`src/rtl/imem_dbg_pkg.sv`:
```
// rtl/imem_dbg_pkg.sv - shared states, error codes and constants for the imem debug loader
package imem_dbg_pkg;

  typedef enum logic [2:0] {
    ST_IDLE,
    ST_WRITE,
    ST_DRAIN,
    ST_RDADDR,
    ST_RDLAST,
    ST_DONE,
    ST_ERROR
  } state_t;

  localparam logic [1:0] ERR_NONE  = 2'd0;
  localparam logic [1:0] ERR_RANGE = 2'd1;
  localparam logic [1:0] ERR_CSUM  = 2'd2;

  localparam logic [3:0] WE_ALL = 4'hF;

endpackage

```
`src/rtl/imem_debug_loader_if.sv`:
```
// rtl/imem_debug_loader_if.sv - word stream plus instruction RAM debug port bundle
interface imem_debug_loader_if;
  logic        in_valid;
  logic [31:0] in_data;
  logic        in_ready;
  logic [31:0] A2;
  logic [31:0] WD2;
  logic [3:0]  WE2;
  logic [31:0] RD2;

  modport master (
    input  in_valid, in_data, RD2,
    output in_ready, A2, WD2, WE2
  );

  modport slave (
    output in_valid, in_data, RD2,
    input  in_ready, A2, WD2, WE2
  );
endinterface

```
`src/rtl/imem_csum_acc.sv`:
```
// rtl/imem_csum_acc.sv - 32-bit clear/accumulate register for the additive checksum
module imem_csum_acc (
  input  logic        clk,
  input  logic        rst_n,
  input  logic        clr,
  input  logic        add_en,
  input  logic [31:0] add_val,
  output logic [31:0] sum
);

  always_ff @(posedge clk or negedge rst_n) begin
    if (!rst_n) begin
      sum <= '0;
    end else if (clr) begin
      sum <= '0;
    end else if (add_en) begin
      sum <= sum + add_val;
    end
  end

endmodule

```
`src/rtl/imem_debug_loader.sv`:
```
// rtl/imem_debug_loader.sv - streams words into instruction RAM via the debug port, then verifies by checksum
module imem_debug_loader
  import imem_dbg_pkg::*;
#(
  parameter int DEPTH_WORDS = 4096,
  parameter int CNT_W       = 16
) (
  input  logic                 clk,
  input  logic                 rst_n,
  input  logic                 start,
  input  logic [31:0]          base_addr,
  input  logic [CNT_W-1:0]     word_cnt,
  imem_debug_loader_if.master  bus,
  output logic                 cpu_hold,
  output logic                 done,
  output logic                 err,
  output logic [1:0]           err_code
);

  localparam int SUM_W = CNT_W + 30;
  localparam logic [CNT_W-1:0] ONE = CNT_W'(1);

  state_t           state;
  logic [31:0]      base;
  logic [CNT_W-1:0] cnt;
  logic [CNT_W-1:0] wr_idx;
  logic [CNT_W-1:0] rd_idx;
  logic [31:0]      sum_w;
  logic [31:0]      sum_r;

  logic             idle_like;
  logic             start_ok;
  logic             wr_hs;
  logic             rd_add;
  logic [SUM_W-1:0] end_word;
  logic [31:0]      sum_r_final;

  assign idle_like   = (state == ST_IDLE) || (state == ST_DONE) || (state == ST_ERROR);
  assign start_ok    = start && idle_like;
  assign wr_hs       = (state == ST_WRITE) && bus.in_ready && bus.in_valid;
  // RD2 lags A2 by one cycle, so the first read cycle has nothing to add yet
  assign rd_add      = ((state == ST_RDADDR) && (rd_idx != '0)) || (state == ST_RDLAST);
  assign end_word    = SUM_W'(base_addr[31:2]) + SUM_W'(word_cnt);
  assign sum_r_final = sum_r + bus.RD2;

  imem_csum_acc u_sum_w (
    .clk     (clk),
    .rst_n   (rst_n),
    .clr     (start_ok),
    .add_en  (wr_hs),
    .add_val (bus.in_data),
    .sum     (sum_w)
  );

  imem_csum_acc u_sum_r (
    .clk     (clk),
    .rst_n   (rst_n),
    .clr     (start_ok),
    .add_en  (rd_add),
    .add_val (bus.RD2),
    .sum     (sum_r)
  );

  always_ff @(posedge clk or negedge rst_n) begin
    if (!rst_n) begin
      state        <= ST_IDLE;
      base         <= '0;
      cnt          <= '0;
      wr_idx       <= '0;
      rd_idx       <= '0;
      bus.A2       <= '0;
      bus.WD2      <= '0;
      bus.WE2      <= '0;
      bus.in_ready <= 1'b0;
      cpu_hold     <= 1'b0;
      done         <= 1'b0;
      err          <= 1'b0;
      err_code     <= ERR_NONE;
    end else begin
      bus.WE2 <= '0;
      case (state)
        ST_IDLE, ST_DONE, ST_ERROR: begin
          if (start) begin
            done     <= 1'b0;
            err      <= 1'b0;
            err_code <= ERR_NONE;
            base     <= base_addr & ~32'h3;
            cnt      <= word_cnt;
            wr_idx   <= '0;
            rd_idx   <= '0;
            if (end_word > SUM_W'(DEPTH_WORDS)) begin
              err      <= 1'b1;
              err_code <= ERR_RANGE;
              state    <= ST_ERROR;
            end else if (word_cnt == '0) begin
              done  <= 1'b1;
              state <= ST_DONE;
            end else begin
              cpu_hold <= 1'b1;
              state    <= ST_WRITE;
            end
          end
        end
        ST_WRITE: begin
          bus.in_ready <= 1'b1;
          if (wr_hs) begin
            bus.A2  <= base + (32'(wr_idx) << 2);
            bus.WD2 <= bus.in_data;
            bus.WE2 <= WE_ALL;
            wr_idx  <= wr_idx + ONE;
            if (wr_idx == cnt - ONE) begin
              bus.in_ready <= 1'b0;
              state        <= ST_DRAIN;
            end
          end
        end
        ST_DRAIN: begin
          bus.A2 <= base;
          rd_idx <= '0;
          state  <= ST_RDADDR;
        end
        ST_RDADDR: begin
          if (rd_idx == cnt - ONE) begin
            state <= ST_RDLAST;
          end else begin
            bus.A2 <= bus.A2 + 32'd4;
            rd_idx <= rd_idx + ONE;
          end
        end
        ST_RDLAST: begin
          cpu_hold <= 1'b0;
          if (sum_r_final == sum_w) begin
            done  <= 1'b1;
            state <= ST_DONE;
          end else begin
            err      <= 1'b1;
            err_code <= ERR_CSUM;
            state    <= ST_ERROR;
          end
        end
        default: state <= ST_IDLE;
      endcase
    end
  end

endmodule

```
`src/flat_wrapper.sv`:
```
// flat-port wrapper written by rule: the top's interface ports become plain ports
module imem_debug_loader_flat import imem_dbg_pkg::*;
#(
  parameter int DEPTH_WORDS = 4096,
  parameter int CNT_W       = 16
)
  (clk, rst_n, start, base_addr, word_cnt, cpu_hold, done, err, err_code, bus_in_valid, bus_in_data, bus_RD2, bus_in_ready, bus_A2, bus_WD2, bus_WE2);
  imem_debug_loader_if bus_i ();
  input  logic clk;
  input  logic rst_n;
  input  logic start;
  input  logic [31:0] base_addr;
  input  logic [CNT_W-1:0] word_cnt;
  output logic cpu_hold;
  output logic done;
  output logic err;
  output logic [1:0] err_code;
  input wire logic [$bits(bus_i.in_valid)-1:0] bus_in_valid;
  input wire logic [$bits(bus_i.in_data)-1:0] bus_in_data;
  input wire logic [$bits(bus_i.RD2)-1:0] bus_RD2;
  output wire logic [$bits(bus_i.in_ready)-1:0] bus_in_ready;
  output wire logic [$bits(bus_i.A2)-1:0] bus_A2;
  output wire logic [$bits(bus_i.WD2)-1:0] bus_WD2;
  output wire logic [$bits(bus_i.WE2)-1:0] bus_WE2;
  assign bus_i.in_valid = bus_in_valid;
  assign bus_i.in_data = bus_in_data;
  assign bus_i.RD2 = bus_RD2;
  assign bus_in_ready = bus_i.in_ready;
  assign bus_A2 = bus_i.A2;
  assign bus_WD2 = bus_i.WD2;
  assign bus_WE2 = bus_i.WE2;
  imem_debug_loader #(.DEPTH_WORDS(DEPTH_WORDS), .CNT_W(CNT_W)) u_core (.clk(clk), .rst_n(rst_n), .start(start), .base_addr(base_addr), .word_cnt(word_cnt), .bus(bus_i), .cpu_hold(cpu_hold), .done(done), .err(err), .err_code(err_code));
endmodule
```
`config.mk`:
```
export PLATFORM = asap7
export DESIGN_NAME = imem_debug_loader_flat
export DESIGN_NICKNAME = d
export VERILOG_FILES = /design/src/rtl/imem_dbg_pkg.sv /design/src/rtl/imem_debug_loader_if.sv /design/src/rtl/imem_csum_acc.sv /design/src/rtl/imem_debug_loader.sv /design/src/flat_wrapper.sv
export SDC_FILE = /design/constraint.sdc
export NUM_CORES = 1
export LEC_CHECK = 0
export BUFFER_PORTS_ARGS = -buffer_cell BUFx4_ASAP7_75t_R
export CAP_MARGIN = 20
export CORE_ASPECT_RATIO = 0.7
export CORE_MARGIN = 0.5
export CORE_UTILIZATION = 51
export CORNER = BC
export DETAILED_ROUTE_END_ITERATION = 8
export GPL_TIMING_DRIVEN = 0
export PLACE_DENSITY_LB_ADDON = 0.3
export SKIP_LAST_GASP = 1
export SYNTH_ARGS = -nofsm -noshare
export SYNTH_HDL_FRONTEND = slang
export SYNTH_HIERARCHICAL = 1
export SYNTH_MINIMUM_KEEP_SIZE = 0
export SYNTH_SLANG_ARGS = --single-unit
```
`constraint.sdc`:
```
# times in ps, capacitances in fF
create_clock -name clk -period 970 [get_ports clk]
set_clock_uncertainty 20 [all_clocks]
set_input_delay 48.5 -clock clk [delete_from_list [all_inputs] [get_ports clk]]
set_output_delay 48.5 -clock clk [all_outputs]
set_load 1 [all_outputs]
```
==> results of run 1 <==
==> cells in the final DEF (no fill, tap or decap), types with 96 or more instances in the layout <==
cell type,netlist,routed
AND2x2,247,247
AND3x1,187,187
AO21x1,286,286
BUFx2,133,242
BUFx4,0,164
DFFASRHQNx1,214,214
INVx1,240,240
NAND2x1,115,115
OR3x1,105,105
TIEHIx1,3,214
XNOR2x2,185,185
XOR2x2,96,96
==> stage by stage <==
step / utilization (%) / cell area [sq um] / setup WS [ps] / power [mW] / hold slack [ps]
floorplan: - / 356 / 562 / 1.35 / 11.6
global placement: 56.3 / 379 / 500 / 1.50 / 20.1
detailed placement: 56.5 / 380 / 493 / 1.52 / 20.5
CTS: 58.5 / 393 / 489 / 1.81 / 0.229
global route: 58.5 / 393 / 466 / 1.87 / 0.157
finish: 58.5 / 393 / 473 / 1.83 / 3.36
==> cell usage after synthesis, types with 10 or more instances <==
library cell  number  area, sq um
AOI21x1           63         7.35
AO211x2           10         2.33
INVx1            240         10.5
XNOR2x2          185         29.7
AO32x1            35         4.08
OA211x2           67         7.81
AOI211x1          21         3.67
AO31x2            18         4.20
OR5x1             22         2.57
OAI21x1           66         7.70
AND3x1           187         16.4
AO21x1           286         25.0
OR4x1             49         5.00
BUFx2            133         9.70
AND4x1            63         6.43
AND2x2           247         21.6
OR3x1            105         9.19
OR2x2             84         7.35
DFFASRHQNx1      214         81.1
NAND2x1          115         10.1
AO221x1           42         6.12
XOR2x2            96         15.4
AOI22x1           15         2.19
AND5x1            23         2.68
OA21x2            92         9.39
NOR2x1            79         6.91
NAND3x1           28         4.49
MAJx2             74         9.71
INVx2             20         1.17
AO22x1            24         3.15
==> how the worst max path moves through the flow <==
stage	start	slack [ps]	to
after global placement	u_core/state[1]	500	u_core/u_sum_r/sum[24]
after detailed placement	u_core/state[1]	493	u_core/u_sum_r/sum[24]
after floorplan	u_core/wr_idx[0]	562	u_core/bus.A2[31]
final	u_core/state[1]	473	u_core/u_sum_r/sum[24]
after CTS	u_core/state[1]	489	u_core/u_sum_r/sum[24]
after global routing	u_core/state[1]	466	u_core/u_sum_r/sum[24]
==> cells by family (layout without fill, tap and decap cells) <==
kind of cell | Yosys count | count (layout) | synth area share, %
AOI/OAI and AO/OA | 789 | 789 | 26.4
buffers and inverters | 402 | 702 | 6.44
and+or+nand+nor | 1018 | 1018 | 27.4
other | 4 | 216 | 0.0505
adders and majority gates | 79 | 79 | 3.10
DFF | 214 | 214 | 23.4
xor gates and xnor gates | 285 | 285 | 13.2
==> layer usage <==
| layer | GRT usage (%) | routed length [microns] | share of wire, % | vias up |
|---|---|---|---|---|
| M7 | 0 | 0 | 0 | - |
| M2 | 41.2 | 3770 | 39 | 16400 |
| M1 | - | - | - | 10700 |
| M3 | 26.7 | 4080 | 42 | 2743 |
| M4 | 5.84 | 1620 | 17 | 237 |
| M6 | 0 | 1 | 0.010 | 0 |
| M5 | 1.71 | 185 | 1.9 | 2 |
==> final cells by class <==
class	instances	area [sq um]
Timing Repair Buffer	276	25.7
Buffer	141	10.6
Tie cell	216	9.45
Clock buffer	20	5.15
Multi-Input combinational cell	2171	243
Clock inverter	4	0.612
Fill cell	3547	279
Sequential cell	214	81.1
Inverter	261	11.7
Tap cell	201	5.86
==> where the power goes <==
part,internal (mW),switching (mW)
combinational,0.579,0.589
sequential,0.305,0.0712
clock,0.150,0.133
total,1.03,0.793
==> timing repair <==
action | CTS | global route
hold buffers | 108 | 0
hold endpoints to repair | 134 | 0
setup buffers | 0 | 0
==> worst max-delay path, stage by stage, from the launching register on <==
cell         delay [ps]
DFFASRHQNx1          39
BUFx2                27
INVx1                25
NAND2x1              41
AND3x1               25
OR2x2                17
NAND2x1              24
INVx1                39
BUFx2                39
BUFx2                29
INVx1                29
NAND2x1              53
NOR2x1               18
AO32x1               25
AO21x1               16
OR2x2                16
==> state kept, by name, summed over array words and instances (netlist names) <==
register / flops
u_core/wr_idx: 16
u_core/err: 1
u_core/rd_idx: 16
u_core/state: 3
u_core/done: 1
u_core/u_sum_r/sum: 32
u_core/u_sum_w/sum: 32
u_core/bus.in_ready: 1
u_core/cpu_hold: 1
u_core/bus.WE2: 1
u_core/bus.WD2: 32
u_core/err_code: 2
u_core/bus.A2: 30
u_core/base: 30
u_core/cnt: 16
==> run metrics, run 1 <==
Die Span Y=22.8 microns; status=completed; Port Buf Inserts=165; CTS clk-pin slew, worst paths=14 ps; initial cell density of the core=51.6%; cell count after synthesis=2,791; Hold Path Sink=u_core/cnt[15]; global-route wire length before repair=14,400 microns; f_max=2.01 GHz; core area=672 sq um; Worst-Margin Slew=212 ps; clk buf depth=3; Cell variety after synth=59; DRC=0; Worst setup EP type=flip-flop; row count=80; Max VDD drop=2.01 mV; Final Slew Violations=0; placed insts=3,372; Skew-Pair Late Insertion Delay=66 ps; startpoint types=flip-flop; fin crit share=51.2%; DR iter-0 viols=824; total wire length=9660 microns; Routed Antenna Nets=0; Hold Fails Final Rpt=0; H-tree levels=1; # nets final=3,416; clock sinks=214; Vias/cell=8.58; flop-to-flop setup slack=473 ps; crit path time final=497 ps; Clock Tree Root=BUFx8; maxcap violations=0; Avg Cell Area, Syn=0.124 sq um; min-delay src=word_cnt[15]; ys async rst share=100%; Wirelength per Cell=2.76 microns; layout cell share with drive strength beyond 1=41.9%; reg2reg path depth=15; Setup-failing EPs final=0; Initial DRT Pass Iterations=4; Leakage Power=258 nW; power density cells=4650 nW/um^2; worst hold path stage count=3; vias in the first global route=26,400; TritonCTS clock tree=built; RSZ-0062 raised after global routing=no; diodes inserted=0; Seq/Total Area, Yosys=23.4%; Layout area overhead=13.4%; final cell count without fillers=3,504; Crit path arrival time=536 ps; DP HPWL=7600 microns; Reg-to-Reg End=u_core/u_sum_r/sum[24]; Vias=30,100; IO Count=190; Yosys warning total=35; data required time of the worst path=1009 ps; flops & latches, synth=214; Max transition margin=33.9%; Synth Flop Type=DFFASRHQNx1; CTS resizes=0; routability cong.=0.619; setup TNS=0 ps; Total Die Area=734 sq um; Post-Syn Area=347 sq um; grt total ovfl=0; largest fanout on the critical path=11; worst r2r src=u_core/state[1]; Chip Width=32.2 microns; Total GRT Usage=15.3%; cts bufs inserted=14; type of the worst min-delay path=input pin to flip-flop; critical path class=flip-flop to flip-flop; largest net degree at the start of global routing=76
Note: power is estimated with default switching activity, not from simulation.
==> inputs of run 2 (changes only) <==
==> constraint.sdc (replaced) <==
# times in ps, capacitances in fF
create_clock -name clk -period 475 [get_ports clk]
set_clock_uncertainty 20 [all_clocks]
set_input_delay 23.75 -clock clk [delete_from_list [all_inputs] [get_ports clk]]
set_output_delay 23.75 -clock clk [all_outputs]
set_load 1 [all_outputs]
==> run 2 against run 1 <==
Combinational power up 110%. Via count rose by 3.5%. Maximum frequency rose by 7.5%. Sequential share of layout area decreased by 0.73 points. Non-clock buffer count up 195. Cell count up 5.6%. Critical path type unchanged.
==> run metrics, run 2 (synthesis results as in run 1) <==
status=completed; type of the worst min-delay path=input pin to flip-flop; Die Span Y=22.8 microns (unchanged); Max transition margin=42.5% (+8.7 points); power density cells=9350 nW/um^2 (+100%); commonest non-fill, non-tap cells in the layout=437 x BUFx2, 286 x AO21x1, 247 x AND2x2, 238 x INVx1; Worst-Margin Slew=184 ps (-27.7 ps); DR iter-0 viols=949 (+15%); data required time of the worst path=504 ps (-505 ps); largest fanout on the critical path=11 (unchanged); critical path class=flip-flop to flip-flop; total wire length=9920 microns (+2.7%); Routed Antenna Nets=0 (unchanged); Hold Fails Final Rpt=0 (unchanged); routability cong.=0.619 (unchanged); IO Count=190 (unchanged); Critical Path Sink=u_core/u_sum_w/sum[25]; fin crit share=97.3% (+46 points); setup TNS=0 ps (unchanged); Worst setup EP type=flip-flop; Layout area overhead=17.6%; Wirelength per Cell=2.68 microns (-2.7%); Filler cells=3,465 (-2.3%); grt total ovfl=0 (unchanged); Skew-Pair Late Insertion Delay=67 ps (about the same); Chip Width=32.2 microns (unchanged); Vias/cell=8.42 (-1.9%); DP HPWL=7600 microns (unchanged); global-route wire length before repair=14,900 microns (+3.3%); cts bufs inserted=14 (unchanged); Crit. Startpoint=u_core/state[1]; Initial DRT Pass Iterations=6 (+2); Vias=31,100 (+3.5%); Setup-failing EPs final=0 (unchanged); flop-to-flop setup slack=13 ps (-460 ps); Leakage Power=267 nW (+3.7%); TritonCTS clock tree=built; Clock Tree Root=BUFx8; clk buf depth=3 (unchanged); clock sinks=214 (unchanged); maxcap violations=0 (unchanged); Final Slew Violations=0 (unchanged); vias in the first global route=27,500 (+4.4%); f_max=2.16 GHz (+7.5%); row count=80 (unchanged); biggest regs=u_core/bus.WD2 x32, u_core/u_sum_r/sum x32, u_core/u_sum_w/sum x32; worst r2r src=u_core/state[1]; RSZ-0062 raised after global routing=no; CTS clk-pin slew, worst paths=15 ps (about the same); layout cell share with drive strength beyond 1=45.3% (+3.4 points); most common cell after layout, fill and taps aside=BUFx2; Total GRT Usage=15.7% (+0.47 points); largest net degree at the start of global routing=76 (unchanged); Total Die Area=734 sq um (unchanged); initial cell density of the core=51.6% (unchanged); crit path time final=462 ps (-34.7 ps); startpoint types=flip-flop; diodes inserted=0 (unchanged); H-tree levels=1 (unchanged); Reg-to-Reg End=u_core/u_sum_w/sum[25]; # nets final=3,611 (+5.7%); Max VDD drop=4.12 mV (+110%); DRC=0 (unchanged); core area=672 sq um (unchanged); Crit path arrival time=491 ps (-45 ps); Port Buf Inserts=165 (unchanged); reg2reg path depth=15 (unchanged); Hold Slack=3.33 ps (-0.0311 ps)
==> run 2: layout make-up <==
| type | count | area (sq um) | area share (%) |
|---|---|---|---|
| inverters | 261 | 11.8 | 2.89 |
| clock inverters | 4 | 0.612 | 0.150 |
| plain buffers | 141 | 10.6 | 2.60 |
| multi-input cells | 2171 | 243 | 59.6 |
| clock buffers | 20 | 5.15 | 1.26 |
| repair buffers | 471 | 39.9 | 9.79 |
| well taps | 201 | 5.86 | 1.44 |
| tie cells | 216 | 9.45 | 2.32 |
| flip-flops and latches | 214 | 81.1 | 19.9 |
==> run 2: per-layer routing <==
metal | track usage [%] | share of wire (%) | vias to the layer above | routed length (microns)
M1 | - | - | 11100 | -
M2 | 42.3 | 38 | 16900 | 3810
M3 | 28.0 | 43 | 2875 | 4260
M4 | 5.70 | 17 | 225 | 1690
M5 | 1.55 | 1.6 | 0 | 163
M6 | 0 | 0 | 0 | 0
M7 | 0 | 0 | - | 0
==> run 2: repair_timing <==
item / 4_1_cts / 5_1_grt
setup buffers: 0 / 0
hold buffers: 303 / 0
endpoints found under the hold margin: 288 / 0
resized for setup: 2 / 2
gates cloned: 0 / 0
endpoints found under the setup margin: 3 / 15
==> run 2: critical path: stages, from the launching register on <==
cell,delay [ps]
DFFASRHQNx1,38
BUFx2,27
INVx1,30
NAND2x2,19
AND3x1,17
OR2x2,18
NAND2x1,33
INVx2,27
BUFx2,36
BUFx2,31
INVx1,25
AND2x2,24
BUFx2,26
BUFx2,29
AND4x1,26
OR3x1,12
==> run 2: metrics by stage <==
| step | worst slack [ps] | area (sq um) | power, mW | std cells | utilization, % |
|---|---|---|---|---|---|
| after global placement | 5.20 | 379 | 3.07 | 3369 | 56.3 |
| after floorplan | 67.1 | 356 | 2.76 | 3003 | - |
| final | 12.8 | 408 | 3.81 | 3699 | 60.7 |
| after CTS | 5.46 | 407 | 3.77 | 3699 | 60.6 |
| after global routing | 6.66 | 408 | 3.91 | 3699 | 60.7 |
| after detailed placement | -1.81 | 380 | 3.10 | 3372 | 56.5 |
==> run 2: worst min-delay path by stage <==
stage,cells past startpoint,start,to
final,5,bus_RD2[31],u_core/u_sum_r/sum[31]
after global placement,1,u_core/err_code[1],u_core/err_code[1]
after CTS,6,bus_RD2[14],u_core/u_sum_r/sum[14]
after detailed placement,1,rst_n,u_core/bus.WD2[0]
after global routing,5,bus_in_data[21],u_core/u_sum_w/sum[21]
after floorplan,0,rst_n,u_core/base[10]
==> run 2: power breakdown <==
| group | internal (mW) | leakage (nW) | switching [mW] |
|---|---|---|---|
| sequential | 0.622 | 22.6 | 0.147 |
| clock | 0.305 | 5.35 | 0.272 |
| combinational | 1.24 | 239 | 1.23 |
==> inputs of run 3 (changes only) <==
--- a/config.mk
+++ b/config.mk
@@ -5,13 +5,13 @@
 export SDC_FILE = /design/constraint.sdc
 export NUM_CORES = 1
 export LEC_CHECK = 0
-export BUFFER_PORTS_ARGS = -buffer_cell BUFx4_ASAP7_75t_R
 export CAP_MARGIN = 20
-export CORE_ASPECT_RATIO = 0.7
+export CORE_ASPECT_RATIO = 1.2
 export CORE_MARGIN = 0.5
 export CORE_UTILIZATION = 51
 export CORNER = BC
 export DETAILED_ROUTE_END_ITERATION = 8
+export DONT_BUFFER_PORTS = 1
 export GPL_TIMING_DRIVEN = 0
 export PLACE_DENSITY_LB_ADDON = 0.3
 export SKIP_LAST_GASP = 1
==> run 3 against run 2 <==
Via count is 1.2% lower. Combinational power rose by 2%. Non-clock buffer count grew 40. Sequential power down 2%. Utilization fell by 0.28 points. Worst hold slack barely moved. Die area is essentially flat. Design area decreased by 0.43%. Clock-buffer cell count stayed put. First-iteration DRC count down 18%. Maximum frequency grew 0.20%. Wire length up 0.64%.
==> run metrics, run 3 (synthesis results as in run 1) <==
setup slack after layout=13.7 ps (+0.915 ps); Clock Tree Root=BUFx8; pre-CTS setup slack=8.86 ps (+10.7 ps); Initial DRT Pass Iterations=5 (-1); Die Span Y=29.6 microns (+30%); overall power=3.86 mW (+1.3%); Vias=30,800 (-1.2%); Leakage Power=262 nW (-2.0%); Int Power=2.24 mW (+3.6%); IO Count=190 (unchanged); Port Buf Inserts=0 (-100%); Layout area overhead=17.1%; largest net degree at the start of global routing=143 (+88%); DP HPWL=7190 microns (-5.5%); Worst-Margin Slew=189 ps (+4.67 ps); placement-stage cell area=362 sq um (-4.6%); Routed Antenna Nets=0 (unchanged); Crit path arrival time=493 ps (+2 ps); Vias/cell=8.20 (-2.6%); Skew-Pair Late Insertion Delay=69 ps (+2 ps); clock sinks=214 (unchanged); grt total ovfl=0 (unchanged); switching pwr=1.62 mW (-1.6%); status=completed; CP bufs+invs=8 (unchanged); cts bufs inserted=15 (+1); Finished Cell Area=406 sq um (-0.43%); startpoint types=flip-flop; type of the worst min-delay path=input pin to flip-flop; Chip Width=24.8 microns (-23%); biggest regs=u_core/bus.WD2 x32, u_core/u_sum_r/sum x32, u_core/u_sum_w/sum x32; global-route wire length before repair=14,900 microns (+0.35%); Switching Share=41.9% (-1.3 points); vias in the first global route=27,900 (+1.5%); Post-CTS Setup Bufs=0 (unchanged); routability cong.=0.604 (-2.5%); fin crit share=97.1% (-0.19 points); final cell count without fillers=3,750 (+1.4%); Worst path most repeated cell=BUFx2; total wire length=9980 microns (+0.64%); CTS clk-pin slew, worst paths=14 ps (-2 ps); Final Slew Violations=0 (unchanged); setup TNS=0 ps (unchanged); Worst setup EP type=flip-flop; Max transition margin=41.1% (-1.5 points); Max VDD drop=4.27 mV (+3.6%); maxcap violations=0 (unchanged); RSZ-0062 raised after global routing=no; Hold Slack=3.29 ps (-0.0370 ps); critical path class=flip-flop to flip-flop; data required time of the worst path=507 ps (+3 ps); core area=672 sq um (about the same); Setup-failing EPs final=0 (unchanged); crit path time final=461 ps (-0.915 ps); Wirelength per Cell=2.66 microns (-0.73%); Slowest-stage cell, CP=DFFASRHQNx1; # nets final=3,652 (+1.1%); Total Die Area=733 sq um (about the same); TritonCTS clock tree=built; f_max=2.17 GHz (+0.20%); M3 WL post-DR=5390 microns (+27%); placed insts=3,213 (-4.7%); M2 WL=3010 microns (-21%); Worst path max stage delay=39 ps (about the same); diodes inserted=0 (unchanged); Clock Power Share=15.5% (+0.3 points); clk buf depth=3 (unchanged); WL M4=1140 microns (-33%); DR iter-0 viols=778 (-18%); commonest non-fill, non-tap cells in the layout=641 x BUFx2, 286 x AO21x1, 247 x AND2x2, 239 x INVx1; kind of cell adding the most delay to the critical path=buffers and inverters; final core utilization=60.4% (-0.28 points); combinational power share=65.1% (+0.5 points); DRC=0 (unchanged); layout cell share with drive strength beyond 1=45.8% (+0.56 points); Hold Fails Final Rpt=0 (unchanged); cells along the critical path=BUFx2 -> INVx1 -> NAND2x1 -> AND3x1 -> OR2x2 -> NAND2x1 -> INVx2 -> BUFx3 -> BUFx2 -> INVx1 -> AND2x2 -> BUFx2 -> BUFx2 -> AND4x1 -> OR3x1; power density cells=9510 nW/um^2 (+1.8%); largest fanout on the critical path=11 (unchanged); initial cell density of the core=51.6% (about the same); row count=105 (+31%); H-tree levels=1 (unchanged); sequential power share=19.5% (-0.7 points); Total GRT Usage=16.0% (+0.24 points); most common cell after layout, fill and taps aside=BUFx2
## run 3: cell types whose count changed in the layout (fill, tap and decap cells not counted), sizes merged
cell / previous run / this run
INV: 264 / 266
BUF: 632 / 672
## run 3: what timing repair did
item	in CTS	in global routing
hold buffers	508	2
hold endpoints to repair	377	22
endpoints found under the setup margin	0	21
## run 3: final cells by class
cell class / instances / area, sq um
fill: 3328 / 266
multi-input combinational: 2171 / 243
sequential: 214 / 81.1
timing repair buffer: 511 / 37.7
inverter: 261 / 11.8
buffer: 141 / 10.6
tie: 216 / 9.45
tap: 210 / 6.12
clock buffer: 20 / 5.21
clock inverter: 6 / 0.860
## run 3: worst paths after layout
| kind | endpoint | cells past startpoint | from | slack [ps] |
|---|---|---|---|---|
| hold reg to reg | u_core/err_code[1] | 1 | u_core/err_code[1] | 21 |
| max in group asynchronous | u_core/u_sum_w/sum[2] | 7 | rst_n | 297 |
| hold / removal | u_core/u_sum_r/sum[30] | 6 | bus_RD2[30] | 3 |
| setup / recovery | u_core/u_sum_w/sum[25] | 15 | u_core/state[1] | 14 |
| setup reg to reg | u_core/u_sum_w/sum[25] | 15 | u_core/state[1] | 14 |
| min in group asynchronous | u_core/cnt[7] | 6 | rst_n | 9 |
## run 3: power groups by stage
stage               combinational, mW  sequential, mW  clock, mW
finish                           2.51           0.751      0.598
CTS                              2.47           0.749      0.597
global route                     2.59           0.758      0.621
floorplan                        2.02           0.743          0
detailed placement               2.22           0.760          0
global placement                 2.20           0.757          0
## run 3: tightest hold or removal path: stages
cell      delay [ps]
BUFx2             13
XNOR2x2           19
BUFx2             14
NAND2x1            8
AOI211x1           8
AO221x1           15
## run 3: metal layers
metal	GRT usage (%)	share of wire [%]
M7	0	0
M6	0	0
M2	32.0	30
M5	4.34	4.4
M4	3.48	11
M3	37.0	54
